`config.mk`:
```
export PLATFORM = asap7
export DESIGN_NAME = vga_sync_multimode_flat
export DESIGN_NICKNAME = d
export VERILOG_FILES = /design/src/rtl/vga_sync_multimode_if.sv /design/src/rtl/vga_sync_multimode.sv /design/src/flat_wrapper.sv
export SDC_FILE = /design/constraint.sdc
export NUM_CORES = 1
export LEC_CHECK = 0
export ABC_AREA = 0
export BUFFER_PORTS_ARGS = -buffer_cell BUFx2_ASAP7_75t_R
export CORE_UTILIZATION = 35
export CORNER = WC
export CTS_BUF_LIST = BUFx4_ASAP7_75t_R
export CTS_CLUSTER_DIAMETER = 20
export DETAILED_ROUTE_END_ITERATION = 6
export GPL_TIMING_DRIVEN = 0
export MAX_ROUTING_LAYER = M5
export PLACE_DENSITY = 0.5
export SYNTH_ARGS = -nofsm -noshare
export SYNTH_HDL_FRONTEND = slang
export SYNTH_SLANG_ARGS = --single-unit
```
`constraint.sdc`:
```
# times in ps, capacitances in fF
create_clock -name vga_clk -period 1426 [get_ports vga_clk]
set_clock_uncertainty 20 [all_clocks]
set_input_delay 0 -clock vga_clk [delete_from_list [all_inputs] [get_ports vga_clk]]
set_output_delay 0 -clock vga_clk [all_outputs]
set_load 1 [all_outputs]
```
`src/rtl/vga_sync_multimode_if.sv`:
```
// Mode-request and video-timing bundle for vga_sync_multimode.
//   mode_sel/mode_req : mode-change request (driven by the controller)
//   HSYNC_Sig/VSYNC_Sig, Ready_Sig, Column_Addr_Sig/Row_Addr_Sig,
//   frame_start, mode_cur, mode_busy : registered timing outputs
// master = controller / consumer side, slave = the sync generator.
interface vga_sync_multimode_if #(
  parameter int unsigned CNT_W = 12
);
  logic [2:0]       mode_sel;
  logic             mode_req;
  logic             HSYNC_Sig;
  logic             VSYNC_Sig;
  logic             Ready_Sig;
  logic [CNT_W-1:0] Column_Addr_Sig;
  logic [CNT_W-1:0] Row_Addr_Sig;
  logic             frame_start;
  logic [2:0]       mode_cur;
  logic             mode_busy;

  modport master (
    output mode_sel, mode_req,
    input  HSYNC_Sig, VSYNC_Sig, Ready_Sig, Column_Addr_Sig, Row_Addr_Sig,
    input  frame_start, mode_cur, mode_busy
  );

  modport slave (
    input  mode_sel, mode_req,
    output HSYNC_Sig, VSYNC_Sig, Ready_Sig, Column_Addr_Sig, Row_Addr_Sig,
    output frame_start, mode_cur, mode_busy
  );
endinterface

```
`src/rtl/vga_sync_multimode.sv`:
```
// Multi-mode VGA sync generator (7 fixed timing modes).
// Counters run sync -> back porch -> active -> front porch, position 0 being
// the first sync cycle. All outputs are registered decodes of the counter
// position (one vga_clk of latency). Mode changes are queued and applied only
// on the last cycle of a frame, so every frame is generated in a single mode.
//   vga_clk : pixel clock
//   rst     : asynchronous active-high reset
//   bus     : vga_sync_multimode_if.slave (requests in, timing outputs out)
module vga_sync_multimode #(
  parameter int unsigned DEFAULT_MODE = 0,
  parameter int unsigned CNT_W        = 12
) (
  input logic                 vga_clk,
  input logic                 rst,
  vga_sync_multimode_if.slave bus
);

  typedef struct packed {
    logic [CNT_W-1:0] hs;
    logic [CNT_W-1:0] hbp;
    logic [CNT_W-1:0] ha;
    logic [CNT_W-1:0] hfp;
    logic [CNT_W-1:0] vs;
    logic [CNT_W-1:0] vbp;
    logic [CNT_W-1:0] va;
    logic [CNT_W-1:0] vfp;
    logic             hpol;  // 1 = active-high sync
    logic             vpol;
  } timing_t;

  function automatic timing_t mk(input int unsigned hs, hbp, ha, hfp, vs, vbp, va, vfp,
                                 input logic hp, vp);
    timing_t t;
    t.hs   = CNT_W'(hs);
    t.hbp  = CNT_W'(hbp);
    t.ha   = CNT_W'(ha);
    t.hfp  = CNT_W'(hfp);
    t.vs   = CNT_W'(vs);
    t.vbp  = CNT_W'(vbp);
    t.va   = CNT_W'(va);
    t.vfp  = CNT_W'(vfp);
    t.hpol = hp;
    t.vpol = vp;
    return t;
  endfunction

  function automatic timing_t mode_timing(input logic [2:0] m);
    timing_t t;
    case (m)
      3'd1:    t = mk(64,  120, 640,  16, 3, 16, 480,  1, 1'b0, 1'b0);
      3'd2:    t = mk(128, 88,  800,  40, 4, 23, 600,  1, 1'b1, 1'b1);
      3'd3:    t = mk(80,  160, 800,  16, 3, 21, 600,  1, 1'b1, 1'b1);
      3'd4:    t = mk(136, 160, 1024, 24, 6, 29, 768,  3, 1'b0, 1'b0);
      3'd5:    t = mk(152, 232, 1440, 80, 6, 25, 900,  3, 1'b0, 1'b1);
      3'd6:    t = mk(44,  148, 1920, 88, 5, 36, 1080, 4, 1'b1, 1'b1);
      // Code 7 never reaches mode_cur_q; treat it like mode 0.
      default: t = mk(96,  48,  640,  16, 2, 33, 480, 10, 1'b0, 1'b0);
    endcase
    return t;
  endfunction

  localparam timing_t RstTiming = mode_timing(3'(DEFAULT_MODE));

  // State
  logic [CNT_W-1:0] h_q, h_d, v_q, v_d;
  logic [2:0]       mode_cur_q, mode_d;
  logic [2:0]       pend_mode_q, pend_mode_d;
  logic             pend_valid_q, pend_valid_d;

  // Registered outputs
  logic             hsync_q, hsync_d, vsync_q, vsync_d;
  logic             ready_q, ready_d, fs_q, fs_d;
  logic [CNT_W-1:0] col_q, col_d, row_q, row_d;

  // Decoded timing of the current mode
  timing_t          tm;
  logic [CNT_W-1:0] h_act_lo, h_act_hi, h_tot;
  logic [CNT_W-1:0] v_act_lo, v_act_hi, v_tot;
  logic             h_last, v_last, frame_end, req_valid;

  always_comb begin
    tm        = mode_timing(mode_cur_q);
    h_act_lo  = tm.hs + tm.hbp;
    h_act_hi  = h_act_lo + tm.ha;
    h_tot     = h_act_hi + tm.hfp;
    v_act_lo  = tm.vs + tm.vbp;
    v_act_hi  = v_act_lo + tm.va;
    v_tot     = v_act_hi + tm.vfp;
    h_last    = (h_q == h_tot - CNT_W'(1));
    v_last    = (v_q == v_tot - CNT_W'(1));
    frame_end = h_last && v_last;
  end

  // Position counters
  always_comb begin
    h_d = h_last ? '0 : h_q + CNT_W'(1);
    v_d = v_q;
    if (h_last) begin
      v_d = v_last ? '0 : v_q + CNT_W'(1);
    end
  end

  // Mode-change queue. The frame-end switch is resolved first so that a
  // request landing on the frame-end cycle is compared against the mode
  // about to start and stays pending for the next frame end.
  always_comb begin
    req_valid    = bus.mode_req && (bus.mode_sel != 3'd7);
    mode_d       = mode_cur_q;
    pend_mode_d  = pend_mode_q;
    pend_valid_d = pend_valid_q;
    if (frame_end) begin
      if (pend_valid_q) begin
        mode_d = pend_mode_q;
      end
      pend_valid_d = 1'b0;
    end
    if (req_valid) begin
      if (bus.mode_sel != mode_d) begin
        pend_valid_d = 1'b1;
        pend_mode_d  = bus.mode_sel;
      end else begin
        pend_valid_d = 1'b0;
      end
    end
  end

  // Output decode of the present counter position (registered below)
  always_comb begin
    hsync_d = (h_q < tm.hs) ? tm.hpol : ~tm.hpol;
    vsync_d = (v_q < tm.vs) ? tm.vpol : ~tm.vpol;
    ready_d = (h_q >= h_act_lo) && (h_q < h_act_hi) && (v_q >= v_act_lo) && (v_q < v_act_hi);
    col_d   = ready_d ? h_q - h_act_lo : '0;
    row_d   = ready_d ? v_q - v_act_lo : '0;
    fs_d    = (h_q == '0) && (v_q == '0);
  end

  always_ff @(posedge vga_clk or posedge rst) begin
    if (rst) begin
      h_q          <= '0;
      v_q          <= '0;
      mode_cur_q   <= 3'(DEFAULT_MODE);
      pend_mode_q  <= '0;
      pend_valid_q <= 1'b0;
      hsync_q      <= ~RstTiming.hpol;
      vsync_q      <= ~RstTiming.vpol;
      ready_q      <= 1'b0;
      col_q        <= '0;
      row_q        <= '0;
      fs_q         <= 1'b0;
    end else begin
      h_q          <= h_d;
      v_q          <= v_d;
      mode_cur_q   <= mode_d;
      pend_mode_q  <= pend_mode_d;
      pend_valid_q <= pend_valid_d;
      hsync_q      <= hsync_d;
      vsync_q      <= vsync_d;
      ready_q      <= ready_d;
      col_q        <= col_d;
      row_q        <= row_d;
      fs_q         <= fs_d;
    end
  end

  assign bus.HSYNC_Sig       = hsync_q;
  assign bus.VSYNC_Sig       = vsync_q;
  assign bus.Ready_Sig       = ready_q;
  assign bus.Column_Addr_Sig = col_q;
  assign bus.Row_Addr_Sig    = row_q;
  assign bus.frame_start     = fs_q;
  assign bus.mode_cur        = mode_cur_q;
  assign bus.mode_busy       = pend_valid_q;

endmodule

```
`src/flat_wrapper.sv`:
```
// flat-port wrapper written by rule: the top's interface ports become plain ports
module vga_sync_multimode_flat 
#(
  parameter int unsigned DEFAULT_MODE = 0,
  parameter int unsigned CNT_W        = 12
)
  (vga_clk, rst, bus_mode_sel, bus_mode_req, bus_HSYNC_Sig, bus_VSYNC_Sig, bus_Ready_Sig, bus_Column_Addr_Sig, bus_Row_Addr_Sig, bus_frame_start, bus_mode_cur, bus_mode_busy);
  vga_sync_multimode_if #(.CNT_W(CNT_W)) bus_i ();
  input logic vga_clk;
  input logic rst;
  input wire logic [$bits(bus_i.mode_sel)-1:0] bus_mode_sel;
  input wire logic [$bits(bus_i.mode_req)-1:0] bus_mode_req;
  output wire logic [$bits(bus_i.HSYNC_Sig)-1:0] bus_HSYNC_Sig;
  output wire logic [$bits(bus_i.VSYNC_Sig)-1:0] bus_VSYNC_Sig;
  output wire logic [$bits(bus_i.Ready_Sig)-1:0] bus_Ready_Sig;
  output wire logic [$bits(bus_i.Column_Addr_Sig)-1:0] bus_Column_Addr_Sig;
  output wire logic [$bits(bus_i.Row_Addr_Sig)-1:0] bus_Row_Addr_Sig;
  output wire logic [$bits(bus_i.frame_start)-1:0] bus_frame_start;
  output wire logic [$bits(bus_i.mode_cur)-1:0] bus_mode_cur;
  output wire logic [$bits(bus_i.mode_busy)-1:0] bus_mode_busy;
  assign bus_i.mode_sel = bus_mode_sel;
  assign bus_i.mode_req = bus_mode_req;
  assign bus_HSYNC_Sig = bus_i.HSYNC_Sig;
  assign bus_VSYNC_Sig = bus_i.VSYNC_Sig;
  assign bus_Ready_Sig = bus_i.Ready_Sig;
  assign bus_Column_Addr_Sig = bus_i.Column_Addr_Sig;
  assign bus_Row_Addr_Sig = bus_i.Row_Addr_Sig;
  assign bus_frame_start = bus_i.frame_start;
  assign bus_mode_cur = bus_i.mode_cur;
  assign bus_mode_busy = bus_i.mode_busy;
  vga_sync_multimode #(.DEFAULT_MODE(DEFAULT_MODE), .CNT_W(CNT_W)) u_core (.vga_clk(vga_clk), .rst(rst), .bus(bus_i));
endmodule
```
==> flow_summary.ini, run 1 <==
[sta]
worst_pin_slew_ps = 114
slew_headroom = 0.644
hold_slack_ps = 4.99
drv_slew = 0
tns_ps = 0
setup_viol = 0
fin_crit_ps = 984
rsz0062_at_grt = no
max_freq_mhz = 1020
hold_viol = 0
finalCritPeriodShare = 0.690

[synthesis]
yosysUniqueCellTypes = 50
yosys.area.top_type_share = 0.304
netlist_area_sq_um = 71.0
synth_common_cells = INVx1, DFFASRHQNx1, AND2x2, AO21x1, AND3x1
yosysSeqAreaShare = 0.304
synth_seq_cells = 57
async_reset_ff_frac = 1.00
synthFlopType = DFFASRHQNx1
synth.most_common_cell = INVx1
synthTopCellsByArea = DFFASRHQNx1, XNOR2x2, AND2x2
avgSynthCellArea_sq_um = 0.128
synthCells = 555
ys_warn_count = 1
synth_top_area_cell = DFFASRHQNx1

[cells_and_area]
syn_to_final_growth_pct = 16.0
design_area_sq_um = 82.4
drive_gt1_frac = 0.391
fin_cells = 786
antenna_cells = 0
nets = 686

[global_route]
grt_pass1_wl_um = 2720
grt_start_max_net_pins = 30
grt_use_total = 0.107
grt_pass1_vias = 5096
gr-total-overflow = 0

[power_and_ir_drop]
leakage_nw = 1170
power_density_nw_per_um2 = 642
max-vdd-ir-drop_mv = 0.245

[placement]
hpwl_um = 1320
gp_congestion = 0.628
portBuffers = 35
placed_area_sq_um = 79.8
dp_cells = 753

[worst_hold_path]
holdPathEnd = u_core.bus.mode_busy
holdPathStages = 5
hold_class = in -> reg
holdCritStartpoint = bus_mode_req

[die]
die-height_um = 16.2
ioPinCount = 38
core_sq_um = 199
start_util = 0.356
die-area_sq_um = 264
die_width_um = 16.2
rows = 52

[detailed_routing]
vias = 5486
first_pass_iters = 4
drt_iter0_drc = 153
ant_nets = 0
viasPerCell = 6.98
drcViolationCount = 0
wirelength_um = 1750
wire_per_inst_um = 2.23

[status]
status = complete, no violations

[critical_path]
reg2reg_slack_ps = 442
critical_path_class = reg -> reg
r2r_cells = 16
worstReg2RegEnd = u_core.bus.Column_Addr_Sig[3]
crit_required_ps = 1469
critPathLaunch = u_core.bus.mode_cur[2]
worst_r2r_startpoint = u_core.bus.mode_cur[2]
endpoint_kind = register
worstPathArrival_ps = 1028
cp_max_fo = 10
cp-start-kind = register

[cts]
cts_resized = 0
clk_latency_ps = 93
root_buffer = BUFx4
cts_buffer_depth = 2
cts_tree = done
cts_inserted_buffers = 9
clkTransAtPathRegs_ps = 31
htree_levels = 3
clkSinkCount = 57

[flow_run]
max_cap_viol_count = 0
[sequential cells by signal (all words and copies together), names as in the netlist, 3 cells and up]
signal and count:
u_core.h_q 12, u_core.v_q 12, u_core.bus.Column_Addr_Sig 11, u_core.bus.Row_Addr_Sig 11, u_core.bus.mode_cur 3, u_core.pend_mode_q 3
[layer usage]
layer,track usage,vias up,wire length (um)
M7,-,-,0
M6,-,0,0
M5,0.0166,0,31
M4,0.0221,34,141
M3,0.170,289,875
M2,0.190,3096,703
M1,-,2067,-
[critical path, stage by stage, from the launching register on]
cell         delay [ps]
DFFASRHQNx1         118
BUFx2                76
BUFx2                66
BUFx2                70
NAND2x1              29
AND2x2               39
FAx1                 59
INVx1                45
OA211x2              58
AO21x1               42
OR2x2                47
AO21x1               44
AND3x2               42
AOI221x1             33
AND5x2               83
BUFx12f              41
OA21x2               35
[kinds of logic after synthesis]
logic type                 Yosys count  synth area share
buffers and inverters              112             0.102
xor gates and xnor gates            32            0.0729
AOI/OAI and AO/OA                  141             0.229
and+or+nand+nor                    207             0.280
other                                2           0.00123
DFF                                 57             0.304
adders and majority gates            4           0.00944
[final cells by class]
class                      count  area (sq um)
fill                        1042           117
inverter                      66          2.95
tap                          104          3.03
multi-input combinational    384          42.1
buffer                        46          4.36
tie                           59          2.58
timing repair buffer          55          4.51
sequential                    57          21.6
clock buffer                  10          1.02
clock inverter                 5         0.306
[what timing repair did]
action	CTS	global route
hold endpoints to repair	61	0
hold buffers	18	0
setup buffers	0	0
[per-stage QoR]
step	worst slack, ps	utilization	power [mW]
after CTS	436	0.413	0.0535
after global routing	409	0.413	0.0554
after detailed placement	443	0.400	0.0281
after floorplan	555	-	0.0268
after global placement	441	0.397	0.0275
final	442	0.413	0.0529
[layout by cell type, fill, tap and decap left out, types with 3 or more instances in the layout]
master,Yosys,routed
AND5x1,5,5
AO32x1,8,8
AND3x1,39,39
OR3x1,22,22
OA211x2,13,13
AND2x2,44,44
NOR2x1,15,15
BUFx2,35,88
XOR2x2,3,3
BUFx3,4,4
NAND2x1,35,35
OA21x2,22,22
AND2x4,7,7
TIEHIx1,1,57
INVx1,64,63
XNOR2x1,3,3
AOI21x1,9,9
OAI21x1,10,10
OR2x2,17,17
AND4x1,8,8
OR4x1,3,3
BUFx12f,4,4
AO22x1,10,10
XNOR2x2,26,26
AOI22x1,7,7
AO221x1,10,10
AO21x1,41,41
DFFASRHQNx1,57,57
INVx2,2,6
BUFx4,0,10
[where the power goes]
group / switching, mW / leakage (nW) / total, mW / internal [mW]
registers: 0.000364 / 109 / 0.0222 / 0.0218
logic: 0.00286 / 1040 / 0.00601 / 0.00211
clock network: 0.0141 / 20.4 / 0.0247 / 0.0106
[worst max path at each step]
stage,to,slack (ps),cells past startpoint
global placement,u_core.bus.Column_Addr_Sig[3],441,16
floorplan,u_core.bus.Row_Addr_Sig[9],555,16
global route,u_core.bus.Row_Addr_Sig[8],409,16
detailed placement,u_core.bus.Column_Addr_Sig[3],443,16
CTS,u_core.bus.Row_Addr_Sig[0],436,16
finish,u_core.bus.Column_Addr_Sig[3],442,16
Note: power is estimated with default switching activity, not from simulation.
==> inputs of run 2 (changes only) <==
==> constraint.sdc (replaced) <==
# times in ps, capacitances in fF
create_clock -name vga_clk -period 940 [get_ports vga_clk]
set_clock_uncertainty 20 [all_clocks]
set_input_delay 0 -clock vga_clk [delete_from_list [all_inputs] [get_ports vga_clk]]
set_output_delay 0 -clock vga_clk [all_outputs]
set_load 1 [all_outputs]
==> flow_summary.ini, run 2 (same netlist as run 1, synthesis figures left out) <==
[sta]
worst_pin_slew_ps = 136
rsz0062_at_grt = no
setup_viol = 0
drv_slew = 0
finalCritPeriodShare = 0.963
slew_headroom = 0.576
hold_viol = 0
hold_slack_ps = 4.74
max_freq_mhz = 1100
tns_ps = 0
fin_crit_ps = 905

[power_and_ir_drop]
leakage_nw = 1160
max-vdd-ir-drop_mv = 0.372
power_density_nw_per_um2 = 969
power.total_mw = 0.0797

[detailed_routing]
wire_per_inst_um = 2.22
first_pass_iters = 4
drt_iter0_drc = 163
vias = 5480
wl_m4_um = 124
drt-m2-wl_um = 709
wirelength_um = 1740
viasPerCell = 6.99
drcViolationCount = 0
ant_nets = 0
route.m3.wl_um = 875

[die]
start_util = 0.356
die_width_um = 16.2
core_sq_um = 199
rows = 52
die-height_um = 16.2
ioPinCount = 38
die-area_sq_um = 264

[cts]
clk_latency_ps = 93
cts_inserted_buffers = 9
cts_buffer_depth = 2
clkTransAtPathRegs_ps = 31
cts_tree = done
clkSinkCount = 57
htree_levels = 3
root_buffer = BUFx4

[critical_path]
critPathTopFamily = simple AND/OR/NAND/NOR gates
r2r_cells = 15
critical_path_class = reg -> reg
reg2reg_slack_ps = 35
worst-path-buf-inv = 3
crit_required_ps = 983
worstReg2RegEnd = u_core.bus.Column_Addr_Sig[3]
worstPathArrival_ps = 949
slowest_delay_ps = 138
worst_r2r_startpoint = u_core.bus.mode_cur[1]
worst_path_max_delay_cell = DFFASRHQNx1
worstPathCellList = BUFx2 > NOR2x1 > NAND2x1 > AND2x2 > FAx1 > INVx1 > OA211x2 > AO21x1 > OR2x2 > AO21x1 > AND3x2 > AOI221x1 > AND5x2 > BUFx12f > OA21x2
endpoint_kind = register
cp_max_fo = 10
crit_top_cell = AO21x1
cp-start-kind = register

[flow_run]
max_cap_viol_count = 0

[global_route]
grt_use_total = 0.107
gr-total-overflow = 0
grt_pass1_wl_um = 2720
grt_pass1_vias = 5095
grt_start_max_net_pins = 30

[worst_hold_path]
holdPathEnd = u_core.bus.mode_busy
hold_class = in -> reg
holdPathStages = 5
holdCritStartpoint = bus_mode_req

[placement]
hpwl_um = 1320
portBuffers = 35
gp_congestion = 0.628
dp_cells = 753

[cells_and_area]
fillCellCount = 1041
final_cell_mix = BUFx2, INVx1, DFFASRHQNx1, TIEHIx1, AND2x2
drive_gt1_frac = 0.390
nets = 684
syn_to_final_growth_pct = 15.8
layout.cells.most_common = BUFx2
antenna_cells = 0
fin_cells = 784
reg_top3 = u_core.h_q (12), u_core.v_q (12)

[status]
status = complete, no violations
[run 2: worst max path at each step]
stage,from,endpoint,slack (ps),cells past startpoint
floorplan,u_core.bus.mode_cur[2],u_core.bus.Row_Addr_Sig[9],69,16
detailed placement,u_core.bus.mode_cur[2],u_core.bus.Column_Addr_Sig[3],-43,16
CTS,u_core.bus.mode_cur[2],u_core.bus.Row_Addr_Sig[0],3,15
finish,u_core.bus.mode_cur[1],u_core.bus.Column_Addr_Sig[3],35,15
global route,u_core.bus.mode_cur[1],u_core.bus.Row_Addr_Sig[8],7,14
global placement,u_core.bus.mode_cur[2],u_core.bus.Column_Addr_Sig[3],-45,16
[run 2: through the flow]
step	setup slack [ps]	util	cell area, sq um
final	34.6	0.413	82.3
after global routing	6.84	0.413	82.3
after CTS	3.10	0.413	82.4
after detailed placement	-42.8	0.400	79.8
after global placement	-44.6	0.397	79.1
after floorplan	68.6	-	73.5
[run 2: area by class of cell]
class,count,area [sq um],share of cell area
multi-input combinational,384,42.1,0.511
sequential,57,21.6,0.263
timing repair buffer,55,4.51,0.0547
buffer,44,4.23,0.0514
tap,104,3.03,0.0369
inverter,66,2.95,0.0358
tie,59,2.58,0.0314
clock buffer,10,1.02,0.0124
clock inverter,5,0.306,0.00372
[run 2: power breakdown]
group	internal [mW]	switching, mW
logic	0.00321	0.00434
registers	0.0330	0.000551
clock network	0.0161	0.0213
[run 2: layer usage]
metal,vias up,GRT usage,share of wire
M1,2063,-,-
M2,3112,0.190,0.41
M3,268,0.170,0.50
M4,37,0.0221,0.071
M5,0,0.0166,0.018
M6,0,-,0
M7,-,-,0
[run 2: tightest hold or removal path: stages]
cell and delay, ps:
BUFx2 23, BUFx2 26, BUFx2 30, AND2x2 32, AO21x1 31
[run 2: repair_timing]
| item | CTS | global route |
|---|---|---|
| setup endpoints to repair | 23 | 19 |
| hold buffers | 18 | 0 |
| setup buffers | 0 | 0 |
| pin swaps | 0 | 0 |
| resized for setup | 1 | 0 |
| hold endpoints to repair | 61 | 0 |
==> inputs of run 3 (changes only) <==
--- a/config.mk
+++ b/config.mk
@@ -9,12 +9,13 @@
 export BUFFER_PORTS_ARGS = -buffer_cell BUFx2_ASAP7_75t_R
 export CORE_UTILIZATION = 35
 export CORNER = WC
-export CTS_BUF_LIST = BUFx4_ASAP7_75t_R
+export CTS_BUF_LIST = BUFx4_ASAP7_75t_R BUFx8_ASAP7_75t_R
 export CTS_CLUSTER_DIAMETER = 20
 export DETAILED_ROUTE_END_ITERATION = 6
 export GPL_TIMING_DRIVEN = 0
 export MAX_ROUTING_LAYER = M5
 export PLACE_DENSITY = 0.5
+export RECOVER_POWER = 25
 export SYNTH_ARGS = -nofsm -noshare
 export SYNTH_HDL_FRONTEND = slang
 export SYNTH_SLANG_ARGS = --single-unit
==> constraint.sdc (replaced) <==
# times in ps, capacitances in fF
create_clock -name vga_clk -period 906 [get_ports vga_clk]
set_clock_uncertainty 20 [all_clocks]
set_input_delay 0 -clock vga_clk [delete_from_list [all_inputs] [get_ports vga_clk]]
set_output_delay 0 -clock vga_clk [all_outputs]
set_load 1 [all_outputs]
==> flow_summary.ini, run 3 (same netlist as run 1, synthesis figures left out) <==
[sta]
finalCritPeriodShare = 0.968
setup_ws_ps = 29.2
max_freq_mhz = 1140
fin_crit_ps = 877
setup_viol = 0
hold_viol = 0
rsz0062_at_grt = no
drv_slew = 0
slew_headroom = 0.351
worst_pin_slew_ps = 208

[critical_path]
critPathTopFamily = simple AND/OR/NAND/NOR gates
crit_required_ps = 950
worst-path-buf-inv = 4
critical_path_class = reg -> reg
slowest_delay_ps = 107
worstPathArrival_ps = 921
worstPathCellList = BUFx12f > BUFx4f > NOR2x1 > NAND2x1 > AND2x2 > FAx1 > INVx1 > OA211x2 > AO21x1 > OR2x2 > AO21x1 > AND3x2 > AOI221x1 > AND5x2 > BUFx12f > OA21x2
endpoint_kind = register
cp-start-kind = register
worst_path_max_delay_cell = DFFASRHQNx1
cp_max_fo = 10

[power_and_ir_drop]
power_density_nw_per_um2 = 1060
max-vdd-ir-drop_mv = 0.378
pwr-share-comb = 0.095
p_sw_frac = 0.310
leakage_nw = 1160
pwr-share-clk = 0.505
p_int_mw = 0.0591
pwr-share-seq = 0.400
power_switching_mw = 0.0270

[cts]
clk_latency_ps = 93
clkSinkCount = 57
htree_levels = 3
cts_tree = done
clkTransAtPathRegs_ps = 32
root_buffer = BUFx4
cts_buffer_depth = 2
cts_inserted_buffers = 9

[global_route]
grt_use_total = 0.107
gr-total-overflow = 0
grt_pass1_vias = 5083
grt_pass1_wl_um = 2710
grt_start_max_net_pins = 30

[placement]
hpwl_um = 1320
post-place-ws_ps = -76.8
portBuffers = 35
dp_cells = 753
gp_congestion = 0.628

[detailed_routing]
drt_iter0_drc = 151
wirelength_um = 1740
first_pass_iters = 4
viasPerCell = 6.94
ant_nets = 0
vias = 5464
drcViolationCount = 0
wire_per_inst_um = 2.22

[cells_and_area]
multi_input_area_sq_um = 42.1
reg_top3 = u_core.h_q (12), u_core.v_q (12)
layout.cells.most_common = BUFx2
syn_to_final_growth_pct = 15.8
final_util = 0.412
fillCellCount = 1038
nets = 687
drive_gt1_frac = 0.392
fin_cells = 787
final_cell_mix = BUFx2, INVx1, DFFASRHQNx1, TIEHIx1, AND2x2
seqCellArea_sq_um = 21.6
antenna_cells = 0

[die]
die-area_sq_um = 264
core_sq_um = 199
start_util = 0.356
die-height_um = 16.2
ioPinCount = 38
die_width_um = 16.2
rows = 52

[status]
status = complete, no violations

[worst_hold_path]
hold_class = in -> reg

[flow_run]
max_cap_viol_count = 0
## run 3: final timing paths
path,startpoint,end,slack [ps],cells after the start
worst min-delay path,bus_mode_req,u_core.bus.mode_busy,3,5
max in group asynchronous,rst,u_core.bus.HSYNC_Sig,665,8
worst min register to register,u_core.v_q[11],u_core.v_q[11],78,1
worst max-delay path,u_core.bus.mode_cur[0],u_core.bus.Column_Addr_Sig[3],29,16
worst max register to register,u_core.bus.mode_cur[0],u_core.bus.Column_Addr_Sig[3],29,16
min in group asynchronous,rst,u_core.bus.Row_Addr_Sig[5],14,7
## run 3: power groups by stage
stage / clock network (mW) / logic [mW] / registers, mW
finish: 0.0440 / 0.00827 / 0.0349
global route: 0.0472 / 0.00883 / 0.0349
floorplan: 0 / 0.00579 / 0.0358
detailed placement: 0 / 0.00762 / 0.0359
global placement: 0 / 0.00678 / 0.0359
CTS: 0.0450 / 0.00885 / 0.0349
## run 3: cell type report
cell class / count / area share
Buffer: 44 / 0.0514
Clock buffer: 12 / 0.0167
Clock inverter: 3 / 0.00230
Inverter: 66 / 0.0358
Multi-Input combinational cell: 384 / 0.511
Sequential cell: 57 / 0.263
Tap cell: 104 / 0.0369
Tie cell: 59 / 0.0314
Timing Repair Buffer: 58 / 0.0514
## run 3: routing by layer
metal,wire [um],vias up,GRT usage,share of wire
M7,0,-,-,0
M1,-,2069,-,-
M6,0,0,-,0
M4,142,37,0.0217,0.081
M5,31,0,0.0166,0.018
M3,872,274,0.169,0.50
M2,697,3084,0.189,0.40
## run 3: per-stage QoR
stage,power [mW],TNS (ps),cell area [sq um],hold WS [ps]
after global placement,0.0427,-1586,79.1,31.6
after global routing,0.0910,0,82.2,1.33
after CTS,0.0887,0,82.7,3.60
final,0.0873,0,82.2,3.50
after detailed placement,0.0435,-1533,79.8,-7.99
after floorplan,0.0416,0,73.5,1.71
## run 3: worst reg2reg max path, stage delays in order, from the launching register on
cell and delay, ps:
DFFASRHQNx1 107, BUFx12f 42, BUFx4f 41, NOR2x1 42, NAND2x1 26, AND2x2 41, FAx1 56, INVx1 44
OA211x2 57, AO21x1 42, OR2x2 47, AO21x1 44, AND3x2 42, AOI221x1 35, AND5x2 83, BUFx12f 42
OA21x2 37
## run 3: repair_timing
action | CTS | global route
pin swaps | 0 | 1
endpoints found under the setup margin | 23 | 15
hold buffers | 18 | 0
gates cloned | 0 | 0
hold endpoints to repair | 61 | 0
resized for setup | 1 | 0
setup buffers | 2 | 1
